**src/rtl/decode_pkg.sv**
```systemverilog
// Shared defaults, field offsets and the immediate extension helper for the decode pipe.
package decode_pkg;

  localparam int INST_W_D = 16;
  localparam int OP_W_D   = 4;
  localparam int REG_W_D  = 4;
  localparam int IMM_W_D  = 8;
  localparam int DATA_W_D = 8;
  localparam int DEPTH_D  = 2;

  // Field offsets for the default word layout: op in the MSBs, then reg0..reg2.
  localparam int OP_LSB   = INST_W_D - OP_W_D;
  localparam int REG0_LSB = OP_LSB - REG_W_D;
  localparam int REG1_LSB = REG0_LSB - REG_W_D;
  localparam int REG2_LSB = REG1_LSB - REG_W_D;

  // Extend the low 'width' bits of val to 64 bits; callers truncate to their data width.
  function automatic logic [63:0] extend_imm(input logic [63:0] val,
                                             input int unsigned width,
                                             input logic sext);
    logic [63:0] mask;
    logic [63:0] res;
    mask = (64'd1 << width) - 64'd1;
    res  = val & mask;
    if (sext && val[width-1]) res = res | ~mask;
    return res;
  endfunction

endpackage

```
**src/rtl/sync_fifo.sv**
```systemverilog
// Small synchronous FIFO with flush; pointers wrap modulo DEPTH.
module sync_fifo #(
  parameter int WIDTH = 16,
  parameter int DEPTH = 2
) (
  input  logic                         clk,
  input  logic                         rst_n,
  input  logic                         flush,
  input  logic                         push,
  input  logic                         pop,
  input  logic [WIDTH-1:0]             din,
  output logic [WIDTH-1:0]             dout,
  output logic [$clog2(DEPTH+1)-1:0]   count,
  output logic                         full,
  output logic                         empty
);

  localparam int PTR_W = (DEPTH > 1) ? $clog2(DEPTH) : 1;
  localparam int CNT_W = $clog2(DEPTH + 1);
  localparam logic [PTR_W-1:0] LAST    = PTR_W'(DEPTH - 1);
  localparam logic [CNT_W-1:0] FULL_CT = CNT_W'(DEPTH);

  logic [WIDTH-1:0] mem [DEPTH];
  logic [PTR_W-1:0] wr_ptr;
  logic [PTR_W-1:0] rd_ptr;
  logic             do_push;
  logic             do_pop;

  function automatic logic [PTR_W-1:0] next_ptr(input logic [PTR_W-1:0] p);
    return (p == LAST) ? '0 : p + 1'b1;
  endfunction

  assign full    = (count == FULL_CT);
  assign empty   = (count == '0);
  assign do_push = push && !full;
  assign do_pop  = pop && !empty;
  assign dout    = mem[rd_ptr];

  // Pointer and count update; reset beats flush, flush beats push/pop.
  always_ff @(posedge clk) begin
    if (!rst_n) begin
      wr_ptr <= '0;
      rd_ptr <= '0;
      count  <= '0;
    end else if (flush) begin
      wr_ptr <= '0;
      rd_ptr <= '0;
      count  <= '0;
    end else begin
      if (do_push) wr_ptr <= next_ptr(wr_ptr);
      if (do_pop)  rd_ptr <= next_ptr(rd_ptr);
      case ({do_push, do_pop})
        2'b10:   count <= count + 1'b1;
        2'b01:   count <= count - 1'b1;
        default: count <= count;
      endcase
    end
  end

  // Storage write; contents need no reset because count gates every read.
  always_ff @(posedge clk) begin
    if (rst_n && !flush && do_push) mem[wr_ptr] <= din;
  end

endmodule

```
**src/rtl/decode_pipe.sv**
```systemverilog
// Elastic instruction decoder: input FIFO with empty-bypass feeding a registered decode stage.
// Handshake: a transfer happens on a rising edge where valid && ready; ready never depends on valid,
// and a producer holding valid low-to-high may not see its word taken until that edge.
module decode_pipe
  import decode_pkg::*;
#(
  parameter int                  INST_W      = INST_W_D,
  parameter int                  OP_W        = OP_W_D,
  parameter int                  REG_W       = REG_W_D,
  parameter int                  IMM_W       = IMM_W_D,
  parameter int                  DATA_W      = DATA_W_D,
  parameter int                  DEPTH       = DEPTH_D,
  parameter logic [2**OP_W-1:0]  SEXT_OPS    = 16'h0000,
  parameter logic [2**OP_W-1:0]  ILLEGAL_OPS = 16'h0000
) (
  input  logic                         clk,
  input  logic                         rst_n,
  input  logic                         flush,
  input  logic                         in_valid,
  output logic                         in_ready,
  input  logic [INST_W-1:0]            inst,
  output logic                         out_valid,
  input  logic                         out_ready,
  output logic [OP_W-1:0]              op,
  output logic [REG_W-1:0]             reg0,
  output logic [REG_W-1:0]             reg1,
  output logic [REG_W-1:0]             reg2,
  output logic [IMM_W-1:0]             imm,
  output logic [DATA_W-1:0]            imm_ext,
  output logic                         illegal,
  output logic [$clog2(DEPTH+1)-1:0]   occupancy
);

  localparam int OP_LO = INST_W - OP_W;
  localparam int R0_LO = OP_LO - REG_W;
  localparam int R1_LO = R0_LO - REG_W;
  localparam int R2_LO = R1_LO - REG_W;

  logic              fifo_full;
  logic              fifo_empty;
  logic [INST_W-1:0] fifo_dout;
  logic              out_free;
  logic              bypass;
  logic              fifo_push;
  logic              fifo_pop;
  logic              load;
  logic [INST_W-1:0] src;

  logic [OP_W-1:0]   op_d;
  logic [REG_W-1:0]  reg0_d;
  logic [REG_W-1:0]  reg1_d;
  logic [REG_W-1:0]  reg2_d;
  logic [IMM_W-1:0]  imm_d;
  logic [DATA_W-1:0] imm_ext_d;
  logic              illegal_d;

  assign in_ready  = !fifo_full;
  assign out_free  = !out_valid || out_ready;
  // An empty FIFO with a free output stage lets the word skip the buffer entirely.
  assign bypass    = fifo_empty && out_free && in_valid;
  assign fifo_push = in_valid && in_ready && !bypass;
  assign fifo_pop  = !fifo_empty && out_free;
  assign load      = fifo_pop || bypass;
  assign src       = fifo_pop ? fifo_dout : inst;

  sync_fifo #(
    .WIDTH (INST_W),
    .DEPTH (DEPTH)
  ) u_fifo (
    .clk   (clk),
    .rst_n (rst_n),
    .flush (flush),
    .push  (fifo_push),
    .pop   (fifo_pop),
    .din   (inst),
    .dout  (fifo_dout),
    .count (occupancy),
    .full  (fifo_full),
    .empty (fifo_empty)
  );

  // Fixed-slice field extraction and opcode classification of the word being loaded.
  always_comb begin
    op_d      = src[OP_LO +: OP_W];
    reg0_d    = src[R0_LO +: REG_W];
    reg1_d    = src[R1_LO +: REG_W];
    reg2_d    = src[R2_LO +: REG_W];
    imm_d     = src[IMM_W-1:0];
    imm_ext_d = DATA_W'(extend_imm(64'(imm_d), IMM_W, SEXT_OPS[op_d]));
    illegal_d = ILLEGAL_OPS[op_d];
  end

  // Output stage: load on pop/bypass, clear valid once consumed with nothing behind it.
  always_ff @(posedge clk) begin
    if (!rst_n) begin
      out_valid <= 1'b0;
      op        <= '0;
      reg0      <= '0;
      reg1      <= '0;
      reg2      <= '0;
      imm       <= '0;
      imm_ext   <= '0;
      illegal   <= 1'b0;
    end else if (flush) begin
      out_valid <= 1'b0;
    end else if (load) begin
      out_valid <= 1'b1;
      op        <= op_d;
      reg0      <= reg0_d;
      reg1      <= reg1_d;
      reg2      <= reg2_d;
      imm       <= imm_d;
      imm_ext   <= imm_ext_d;
      illegal   <= illegal_d;
    end else if (out_ready) begin
      out_valid <= 1'b0;
    end
  end

endmodule

```
**config.mk**
```make
export PLATFORM = asap7
export DESIGN_NAME = decode_pipe
export DESIGN_NICKNAME = d
export VERILOG_FILES = /design/src/rtl/decode_pkg.sv /design/src/rtl/sync_fifo.sv /design/src/rtl/decode_pipe.sv
export SDC_FILE = /design/constraint.sdc
export NUM_CORES = 1
export LEC_CHECK = 0
export BUFFER_PORTS_ARGS = -buffer_cell BUFx4_ASAP7_75t_R
export CELL_PAD_IN_SITES_DETAIL_PLACEMENT = 0
export CELL_PAD_IN_SITES_GLOBAL_PLACEMENT = 1
export CORE_UTILIZATION = 40
export CORNER = BC
export DETAILED_ROUTE_END_ITERATION = 16
export PLACE_DENSITY = 0.87
export RECOVER_POWER = 50
export SETUP_SLACK_MARGIN = 2.0
export SYNTH_ARGS = -nofsm -noshare
export SYNTH_HDL_FRONTEND = slang
export SYNTH_SLANG_ARGS = --single-unit
```
**constraint.sdc**
```tcl
# times in ps, capacitances in fF
create_clock -name clk -period 260 [get_ports clk]
set_clock_uncertainty 20 [all_clocks]
set_input_delay 39 -clock clk [delete_from_list [all_inputs] [get_ports clk]]
set_output_delay 39 -clock clk [all_outputs]
set_load 5 [all_outputs]
```
==> results_dict.tcl, run 1 <==
set metrics [dict create \
    netlist_area_um2 38.2 \
    core_area_um2 91.9 \
    drive_gt1_frac 0.419 \
    clock-root-buffer "BUFx2" \
    yosys.area.top_type "DFFHQNx1" \
    power.density_nw_per_um2 14600 \
    worstPathMaxFanout 24 \
    yosys.area_share.simple 0.193 \
    final_cell_mix "56 x BUFx4, 55 x INVx1, 54 x DFFHQNx1" \
    fill_cells 494 \
    syn_area_per_cell_um2 0.120 \
    clk_path_buf_depth 2 \
    dp_cells 415 \
    hold_violations 0 \
    cts_tree "done" \
    critPathLaunchType "flop" \
    netlist_top_cells_area "DFFHQNx1 41%, OA211x2 10%, NAND2x1 7.6%" \
    synth_comb_area_leader "compound AO/OA/AOI/OAI gates" \
    fin_hold_ws_ps 1.71 \
    leakagePower_nw 29.4 \
    worst_pin_slew_ps 84.2 \
    synth_nets 339 \
    syn_to_final_growth_pct 16.8 \
    grt_overflow 0 \
    initial_utilization 0.416 \
    hold_path.class "input pin to flop" \
    place_hpwl_um 508 \
    drv_slew 0 \
    power.total_w 0.000653 \
    yosysTopAreaCellShare 0.412 \
    grt_first_pass_wirelength_um 1170 \
    ys_types 25 \
    cts_buffers 5 \
    grt_usage 0.0647 \
    synth_seq_cells 54 \
    peakVddDrop_uv 3260 \
    layout.nets 380 \
    ys_seq_area_frac 0.412 \
    syn_inst 318 \
    io_buffers 56 \
    clk_latency_ps 43 \
    slowest_stage "DFFHQNx1" \
    finish.utilization 0.486 \
    wl_m4_um 79 \
    drcViolationCount 0 \
    grt_pass1_vias 2547 \
    synth_xor_area_frac 0.00839 \
    yosysWarnings 1 \
    period_share 0.834 \
    die_y_um 11.8 \
    drtIter0Drc 49 \
    routed-wl-m3_um 327 \
    die_w_um 11.8 \
    row_count 35 \
    fin_cells 430 \
    grt_max_degree 33 \
    cp-end-kind "flop" \
    max_freq_mhz 4610 \
    antenna_cells 0 \
    path_cells "AND2x2, AO221x2, BUFx6f, AO21x1, OA211x2" \
    h-tree-depth 2 \
    slew_headroom 0.737 \
    cts_sinks 54 \
    crit_type "flop to flop" \
    cp_data_required_time_ps 282 \
    rsz0062_at_grt "no" \
    status "completed" \
    ant_nets 0 \
    gp_congestion 0.535 \
    wl_per_cell_um 1.72 \
    final_common_cell "BUFx4" \
    ios 58 \
    cp_slowest_stage_delay_ps 52 \
    drt-m2-wl_um 300 \
    fin_setup_tns_ps 0 \
    synth_compound_area_frac 0.247 \
    vias_per_cell 6.44 \
    max-cap-violations 0 \
    routed_wl_um 738 \
    synth_adder_area_share 0 \
    path_clk_slew_ps 36 \
    vias 2771 \
    die-area_um2 139 \
    fin_crit_ps 217 \
    firstDrtPassIters 2 \
    setup_viol 0 \
    cts_setup_buffers 0 \
    cp.arrival_ps 238 \
]
metal layers:
metal / track usage / vias up / part of all wire
M3: 0.119 / 165 / 0.44
M1: - / 1106 / -
M2: 0.154 / 1466 / 0.41
M7: 0 / - / 0
M4: 0.0234 / 34 / 0.11
M6: 0 / 0 / 0
M5: 0.0215 / 0 / 0.042
report_power, final:
group | internal [W] | switching (W)
Clock | 0.0000404 | 0.000102
Combinational | 0.0000739 | 0.0000685
Sequential | 0.000351 | 0.0000168
timing repair:
item,4_1_cts,5_1_grt
endpoints found under the setup margin,0,0
resized for setup,0,0
endpoints found under the hold margin,0,7
hold buffers,0,7
cell families after synthesis:
logic type | count (synthesis)
AO/OA/AOI/OAI | 90
XOR/XNOR | 2
buffers and inverters | 90
flip-flops | 54
other | 1
AND/OR/NAND/NOR | 81
through the flow:
stage,area [um2],setup slack (ps)
4_1_cts,44.3,46.0
2_1_floorplan,38.2,64.1
6_report,44.6,43.2
3_5_place_dp,43.7,44.9
5_1_grt,44.6,38.0
3_3_place_gp,43.7,45.0
area by class of cell:
type / instances / area (um2) / area share
repair buffers: 69 / 6.79 / 0.152
flip-flops and latches: 54 / 15.7 / 0.353
clock buffers: 6 / 0.481 / 0.0108
well taps: 70 / 2.04 / 0.0457
inverters: 55 / 2.41 / 0.0539
tie cells: 1 / 0.0437 / 0.000980
multi-input cells: 173 / 17.0 / 0.380
clock inverters: 2 / 0.146 / 0.00327
critical path, delay by kind of cell, from the launching register on:
| family | cells | cell delay (ps) |
|---|---|---|
| compound gates | 3 | 81 |
| flops | 1 | 52 |
| buf+inv | 1 | 27 |
| simple gates | 1 | 26 |
state kept, by name, summed over array words and instances, names as in the netlist, named ones only:
register / flops
u_fifo.mem: 32
reg0: 4
out_valid: 1
u_fifo.wr_ptr: 1
op: 4
reg2: 3
u_fifo.rd_ptr: 1
u_fifo.count: 2
reg1: 4
imm_ext: 1
path summary, 6_finish.rpt:
path,from,end,slack [ps],cells past startpoint
worst max register to register,u_fifo.count[0],reg2[2],43,5
worst min register to register,u_fifo.mem[1][2],u_fifo.mem[1][2],28,2
worst min-delay path,inst[12],u_fifo.mem[0][12],2,3
worst max-delay path,u_fifo.count[0],reg2[2],43,5
cells in the mapped netlist:
cell type,count
BUFx3,5
AOI22x1,1
OAI21x1,1
AND2x4,1
INVx1,53
AO32x1,1
TIELOx1,1
AO21x2,9
INVx2,2
NAND2x2,1
AND2x2,5
NAND2x1,33
AO21x1,24
AO221x2,1
OR2x2,1
DFFHQNx1,54
XNOR2x2,2
NOR2x2,3
OA211x2,33
OA21x2,20
OR3x1,18
BUFx6f,3
AND3x1,17
BUFx2,27
NOR2x1,2
No activity file was read; power rests on OpenSTA's default activity.
==> run 2, diff against run 1 <==
CORE_UTILIZATION = 39   (was 40)
PLACE_DENSITY = 0.88   (was 0.87)
clock period = 180 ps   (was 260 ps; I/O delays follow)
==> results_dict.tcl, run 2 (synthesis results as in run 1) <==
set metrics [dict create \
    status "finished, violations left" \
    violations "setup timing" \
    place_hpwl_um 524 \
    switchingPower_w 0.000274 \
    grt_max_degree 33 \
    row_count 36 \
    pwr-share-clk 0.214 \
    io_buffers 56 \
    cp_slowest_stage_delay_ps 47 \
    cp-end-kind "flop" \
    antenna_cells 0 \
    power.density_nw_per_um2 19300 \
    drtIter0Drc 68 \
    regMostFlops "u_fifo.mem" \
    final_cell_mix "53 x DFFHQNx1, 51 x INVx1, 51 x BUFx4" \
    slowest_stage "DFFHQNx1" \
    rr_startpoint "u_fifo.count[1]" \
    wl_m4_um 67 \
    r2r_cells 6 \
    cts_sinks 54 \
    drcViolationCount 0 \
    power_frac_seq 0.551 \
    path_clk_slew_ps 35 \
    routed_wl_um 787 \
    fin_crit_ps 189 \
    largest_register_ff_count 32 \
    h-tree-depth 2 \
    netSwitchingFraction 0.283 \
    vias 2936 \
    grt_pass1_vias 2704 \
    path_cells "BUFx3, AND2x4, AO221x2, BUFx6f, AO21x1, OA211x2" \
    hp-start "inst[3]" \
    wl_per_cell_um 1.64 \
    ant_nets 0 \
    slew_headroom 0.862 \
    final_cell_area_um2 50.0 \
    postPlaceCellArea_um2 45.4 \
    die-area_um2 142 \
    gp_congestion 0.514 \
    worst_r2r_endpoint "imm_ext[3]" \
    grt_first_pass_wirelength_um 1220 \
    cts_tree "done" \
    vias_per_cell 6.10 \
    critPathTopFamily "compound AO/OA/AOI/OAI gates" \
    ios 58 \
    critPathLaunchType "flop" \
    die_y_um 11.9 \
    topRoutingLayerUsed "M5" \
    hold_path.class "input pin to flop" \
    drv_slew 0 \
    grt_usage 0.0675 \
    clock-root-buffer "BUFx2" \
    fill_cells 464 \
    hold_violations 0 \
    endpoint "imm_ext[3]" \
    cts_buffers 5 \
    initial_utilization 0.400 \
    layout.nets 429 \
    syn_to_final_growth_pct 30.9 \
    max_freq_mhz 5290 \
    drive_gt1_frac 0.511 \
    routed-wl-m3_um 387 \
    critical_path_depth 6 \
    crit_buf_inv 2 \
    core_area_um2 95.5 \
    worstPathMaxFanout 18 \
    period_share 1.05 \
    die_w_um 11.9 \
    place_ws_ps -5.38 \
    crit_start "u_fifo.count[1]" \
    leakagePower_nw 36.4 \
    worst_pin_slew_ps 44.2 \
    rsz0062_at_grt "yes" \
    p_int_w 0.000692 \
    drt-m2-wl_um 293 \
    worst_slack_ps -9.04 \
    max-cap-violations 0 \
    crit_type "flop to flop" \
    firstDrtPassIters 2 \
    final_common_cell "DFFHQNx1" \
    clk_path_buf_depth 2 \
    clk_latency_ps 43 \
    grt_overflow 0 \
    peakVddDrop_uv 4740 \
    r2r_slack_ps -9 \
    cp.arrival_ps 212 \
    setup_viol 20 \
    cp_data_required_time_ps 203 \
    pwr-share-comb 0.235 \
]
[run 2: changes by cell type in the layout (fill, tap and decap cells not counted), moves of 2 or more]
cell    change
BUFx3      +21
BUFx2      +17
BUFx6f     +14
BUFx4       -5
INVx1       -4
NOR2x2      +3
BUFx4f      +2
INVx2       +2
NOR2x1      -2
[run 2: worst min-delay path by stage]
stage | endpoint | cells past startpoint | slack [ps]
floorplan | u_fifo.mem[0][0] | 2 | 18
global placement | u_fifo.mem[0][1] | 2 | 25
detailed placement | u_fifo.mem[0][1] | 2 | 25
CTS | u_fifo.mem[0][15] | 4 | 0.4
global route | u_fifo.mem[0][12] | 4 | 0.3
finish | u_fifo.mem[0][3] | 4 | 1
[run 2: power by group through the flow]
stage	clock [W]	sequential [W]	combinational, W
2_1_floorplan	0	0.000547	0.000151
3_3_place_gp	0	0.000550	0.000208
3_5_place_dp	0	0.000550	0.000209
4_1_cts	0.000209	0.000532	0.000219
5_1_grt	0.000221	0.000534	0.000237
6_report	0.000207	0.000532	0.000227
[run 2: final cells by class]
| cell class | count | area, um2 | area share |
|---|---|---|---|
| inverters | 55 | 2.49 | 0.0498 |
| flip-flops and latches | 54 | 15.8 | 0.315 |
| well taps | 72 | 2.10 | 0.0420 |
| clock inverters | 1 | 0.0729 | 0.00146 |
| clock buffers | 7 | 0.554 | 0.0111 |
| repair buffers | 117 | 11.6 | 0.231 |
| multi-input cells | 174 | 17.5 | 0.349 |
| tie cells | 1 | 0.0437 | 0.000874 |
[run 2: timing repair]
action | CTS | global route
setup buffers | 6 | 8
pin swaps | 9 | 17
resized for setup | 16 | 8
hold buffers | 16 | 8
gates cloned | 1 | 2
endpoints found under the setup margin | 35 | 65
endpoints found under the hold margin | 32 | 8
[run 2: stage by stage]
stage	total power [W]	cells	hold slack, ps	setup TNS [ps]	util
2_1_floorplan	0.000699	318	18.3	-214	-
3_3_place_gp	0.000757	432	24.8	-108	0.475
3_5_place_dp	0.000759	432	24.9	-141	0.475
4_1_cts	0.000960	463	0.378	-83.7	0.506
5_1_grt	0.000993	481	0.298	-338	0.524
6_report	0.000966	481	1.16	-116	0.524
[run 2: per-layer routing]
| layer | track usage | up-vias |
|---|---|---|
| M1 | - | 1205 |
| M2 | 0.141 | 1546 |
| M3 | 0.142 | 147 |
| M4 | 0.0217 | 38 |
| M5 | 0.0243 | 0 |
| M6 | 0 | 0 |
| M7 | 0 | - |
[run 2: worst register-to-register path: cells and delay by family (launching register included)]
kind                   cells  stage delay [ps]
AO/OA/AOI/OAI              3               72
flip-flops                 1               47
buffers and inverters      2               37
AND/OR/NAND/NOR            1               13
==> run 3, diff against run 2 <==
CAP_MARGIN = 10   (was not set)
RECOVER_POWER = not set   (was 50)
SETUP_SLACK_MARGIN = 40.0   (was 2.0)
==> results_dict.tcl, run 3 (synthesis results as in run 1) <==
set metrics [dict create \
    regMostFlops "u_fifo.mem" \
    drtIter0Drc 54 \
    grt_overflow 0 \
    layout.nets 444 \
    final_cell_mix "53 x DFFHQNx1, 53 x BUFx6f, 44 x INVx1" \
    clk_path_buf_depth 2 \
    fin_crit_ps 191 \
    ant_nets 0 \
    worstPathMaxFanout 16 \
    wl_per_cell_um 1.61 \
    power.density_nw_per_um2 20300 \
    clk_latency_ps 44 \
    routed_wl_um 798 \
    io_buffers 56 \
    cts_sinks 54 \
    largest_register_ff_count 32 \
    fin_hold_ws_ps 1.03 \
    firstDrtPassIters 2 \
    place_hpwl_um 533 \
    rsz0062_at_grt "yes" \
    wl_m4_um 76 \
    routed-wl-m3_um 401 \
    setup_viol 51 \
    cp.arrival_ps 215 \
    vias_per_cell 6.06 \
    grt_max_degree 18 \
    core_area_um2 95.5 \
    path_clk_slew_ps 39 \
    die_w_um 11.9 \
    status "finished, violations left" \
    cts_buffers 5 \
    cp_data_required_time_ps 204 \
    max-cap-violations 0 \
    h-tree-depth 2 \
    die-area_um2 142 \
    slowest_stage "DFFHQNx2" \
    place_ws_ps -6.90 \
    worst_pin_slew_ps 47.0 \
    leakagePower_nw 41.4 \
    period_share 1.06 \
    die_y_um 11.9 \
    vias 3008 \
    slew_headroom 0.853 \
    row_count 36 \
    worst_slack_ps -11.5 \
    drt-m2-wl_um 288 \
    topRoutingLayerUsed "M5" \
    peakVddDrop_uv 6380 \
    grt_pass1_vias 2825 \
    finish.utilization 0.561 \
    drcViolationCount 0 \
    max_freq_mhz 5220 \
    ios 58 \
    grt_first_pass_wirelength_um 1270 \
    postPlaceCellArea_um2 45.3 \
    clock-root-buffer "BUFx2" \
    hold_path.class "input pin to flop" \
    cp_slowest_stage_delay_ps 56 \
    initial_utilization 0.400 \
    cp-end-kind "flop" \
    syn_to_final_growth_pct 40.2 \
    antenna_cells 0 \
    hold_violations 0 \
    fin_setup_tns_ps -358 \
    crit_type "flop to flop" \
    drive_gt1_frac 0.545 \
    final_cell_area_um2 53.6 \
    violations "setup timing" \
    gp_congestion 0.528 \
    critPathLaunchType "flop" \
    drv_slew 0 \
    grt_usage 0.0687 \
    path_cells "AND2x4, AO221x2, BUFx6f, AO21x1, OA211x2" \
    cts_tree "done" \
]
-- run 3: cell types whose count changed in the layout (fill, tap and decap cells not counted), moves of 2 or more --
cell / previous run / this run
INVx2: 2 / 9
BUFx4f: 3 / 1
INVx1: 51 / 44
AND2x2: 5 / 3
BUFx3: 25 / 33
BUFx4: 51 / 20
BUFx6f: 15 / 53
AND2x4: 1 / 3
-- run 3: worst paths after layout --
kind                            cells past startpoint        startpoint  slack (ps)                end
worst max register to register                      5   u_fifo.count[0]         -11            reg0[0]
worst min register to register                      2  u_fifo.mem[0][1]          26   u_fifo.mem[0][1]
worst min-delay path                                4          inst[12]           1  u_fifo.mem[0][12]
worst max-delay path                                5   u_fifo.count[0]         -11            reg0[0]
-- run 3: where the power goes --
group          total, W  switching, W  internal, W
clock          0.000291      0.000159     0.000132
combinational  0.000263      0.000114     0.000149
sequential     0.000532     0.0000245     0.000508
total           0.00109      0.000297     0.000789
-- run 3: routing by layer --
metal,global-route usage,up-vias
M4,0.0179,39
M1,-,1235
M2,0.147,1569
M3,0.149,165
M5,0.0177,0
M7,0,-
M6,0,0
-- run 3: critical path: cells and delay by family, from the launching register on --
family / cells / cell delay (ps)
AOI/OAI and AO/OA: 3 / 68
DFF: 1 / 56
and+or+nand+nor: 1 / 23
buffers and inverters: 1 / 18
-- run 3: metrics by stage --
stage | power, W | instances
3_5_place_dp | 0.000758 | 430
2_1_floorplan | 0.000699 | 318
6_report | 0.00109 | 496
3_3_place_gp | 0.000757 | 430
4_1_cts | 0.00108 | 486
5_1_grt | 0.00111 | 496
-- run 3: cell type report --
type                       count  area (um2)
clock buffer                   7       0.919
clock inverter                 1       0.117
fill                         470        42.0
inverter                      55        2.60
multi-input combinational    174        17.5
sequential                    54        15.8
tap                           72        2.10
tie                            1      0.0437
timing repair buffer         132        14.6
-- run 3: repair_timing --
action                                  CTS  global route
gates cloned                              2             1
pin swaps                                18            10
hold buffers                             21             5
hold endpoints to repair                 38             5
gates resized for setup                  96             7
endpoints found under the setup margin   89            90
setup buffers                            25             4
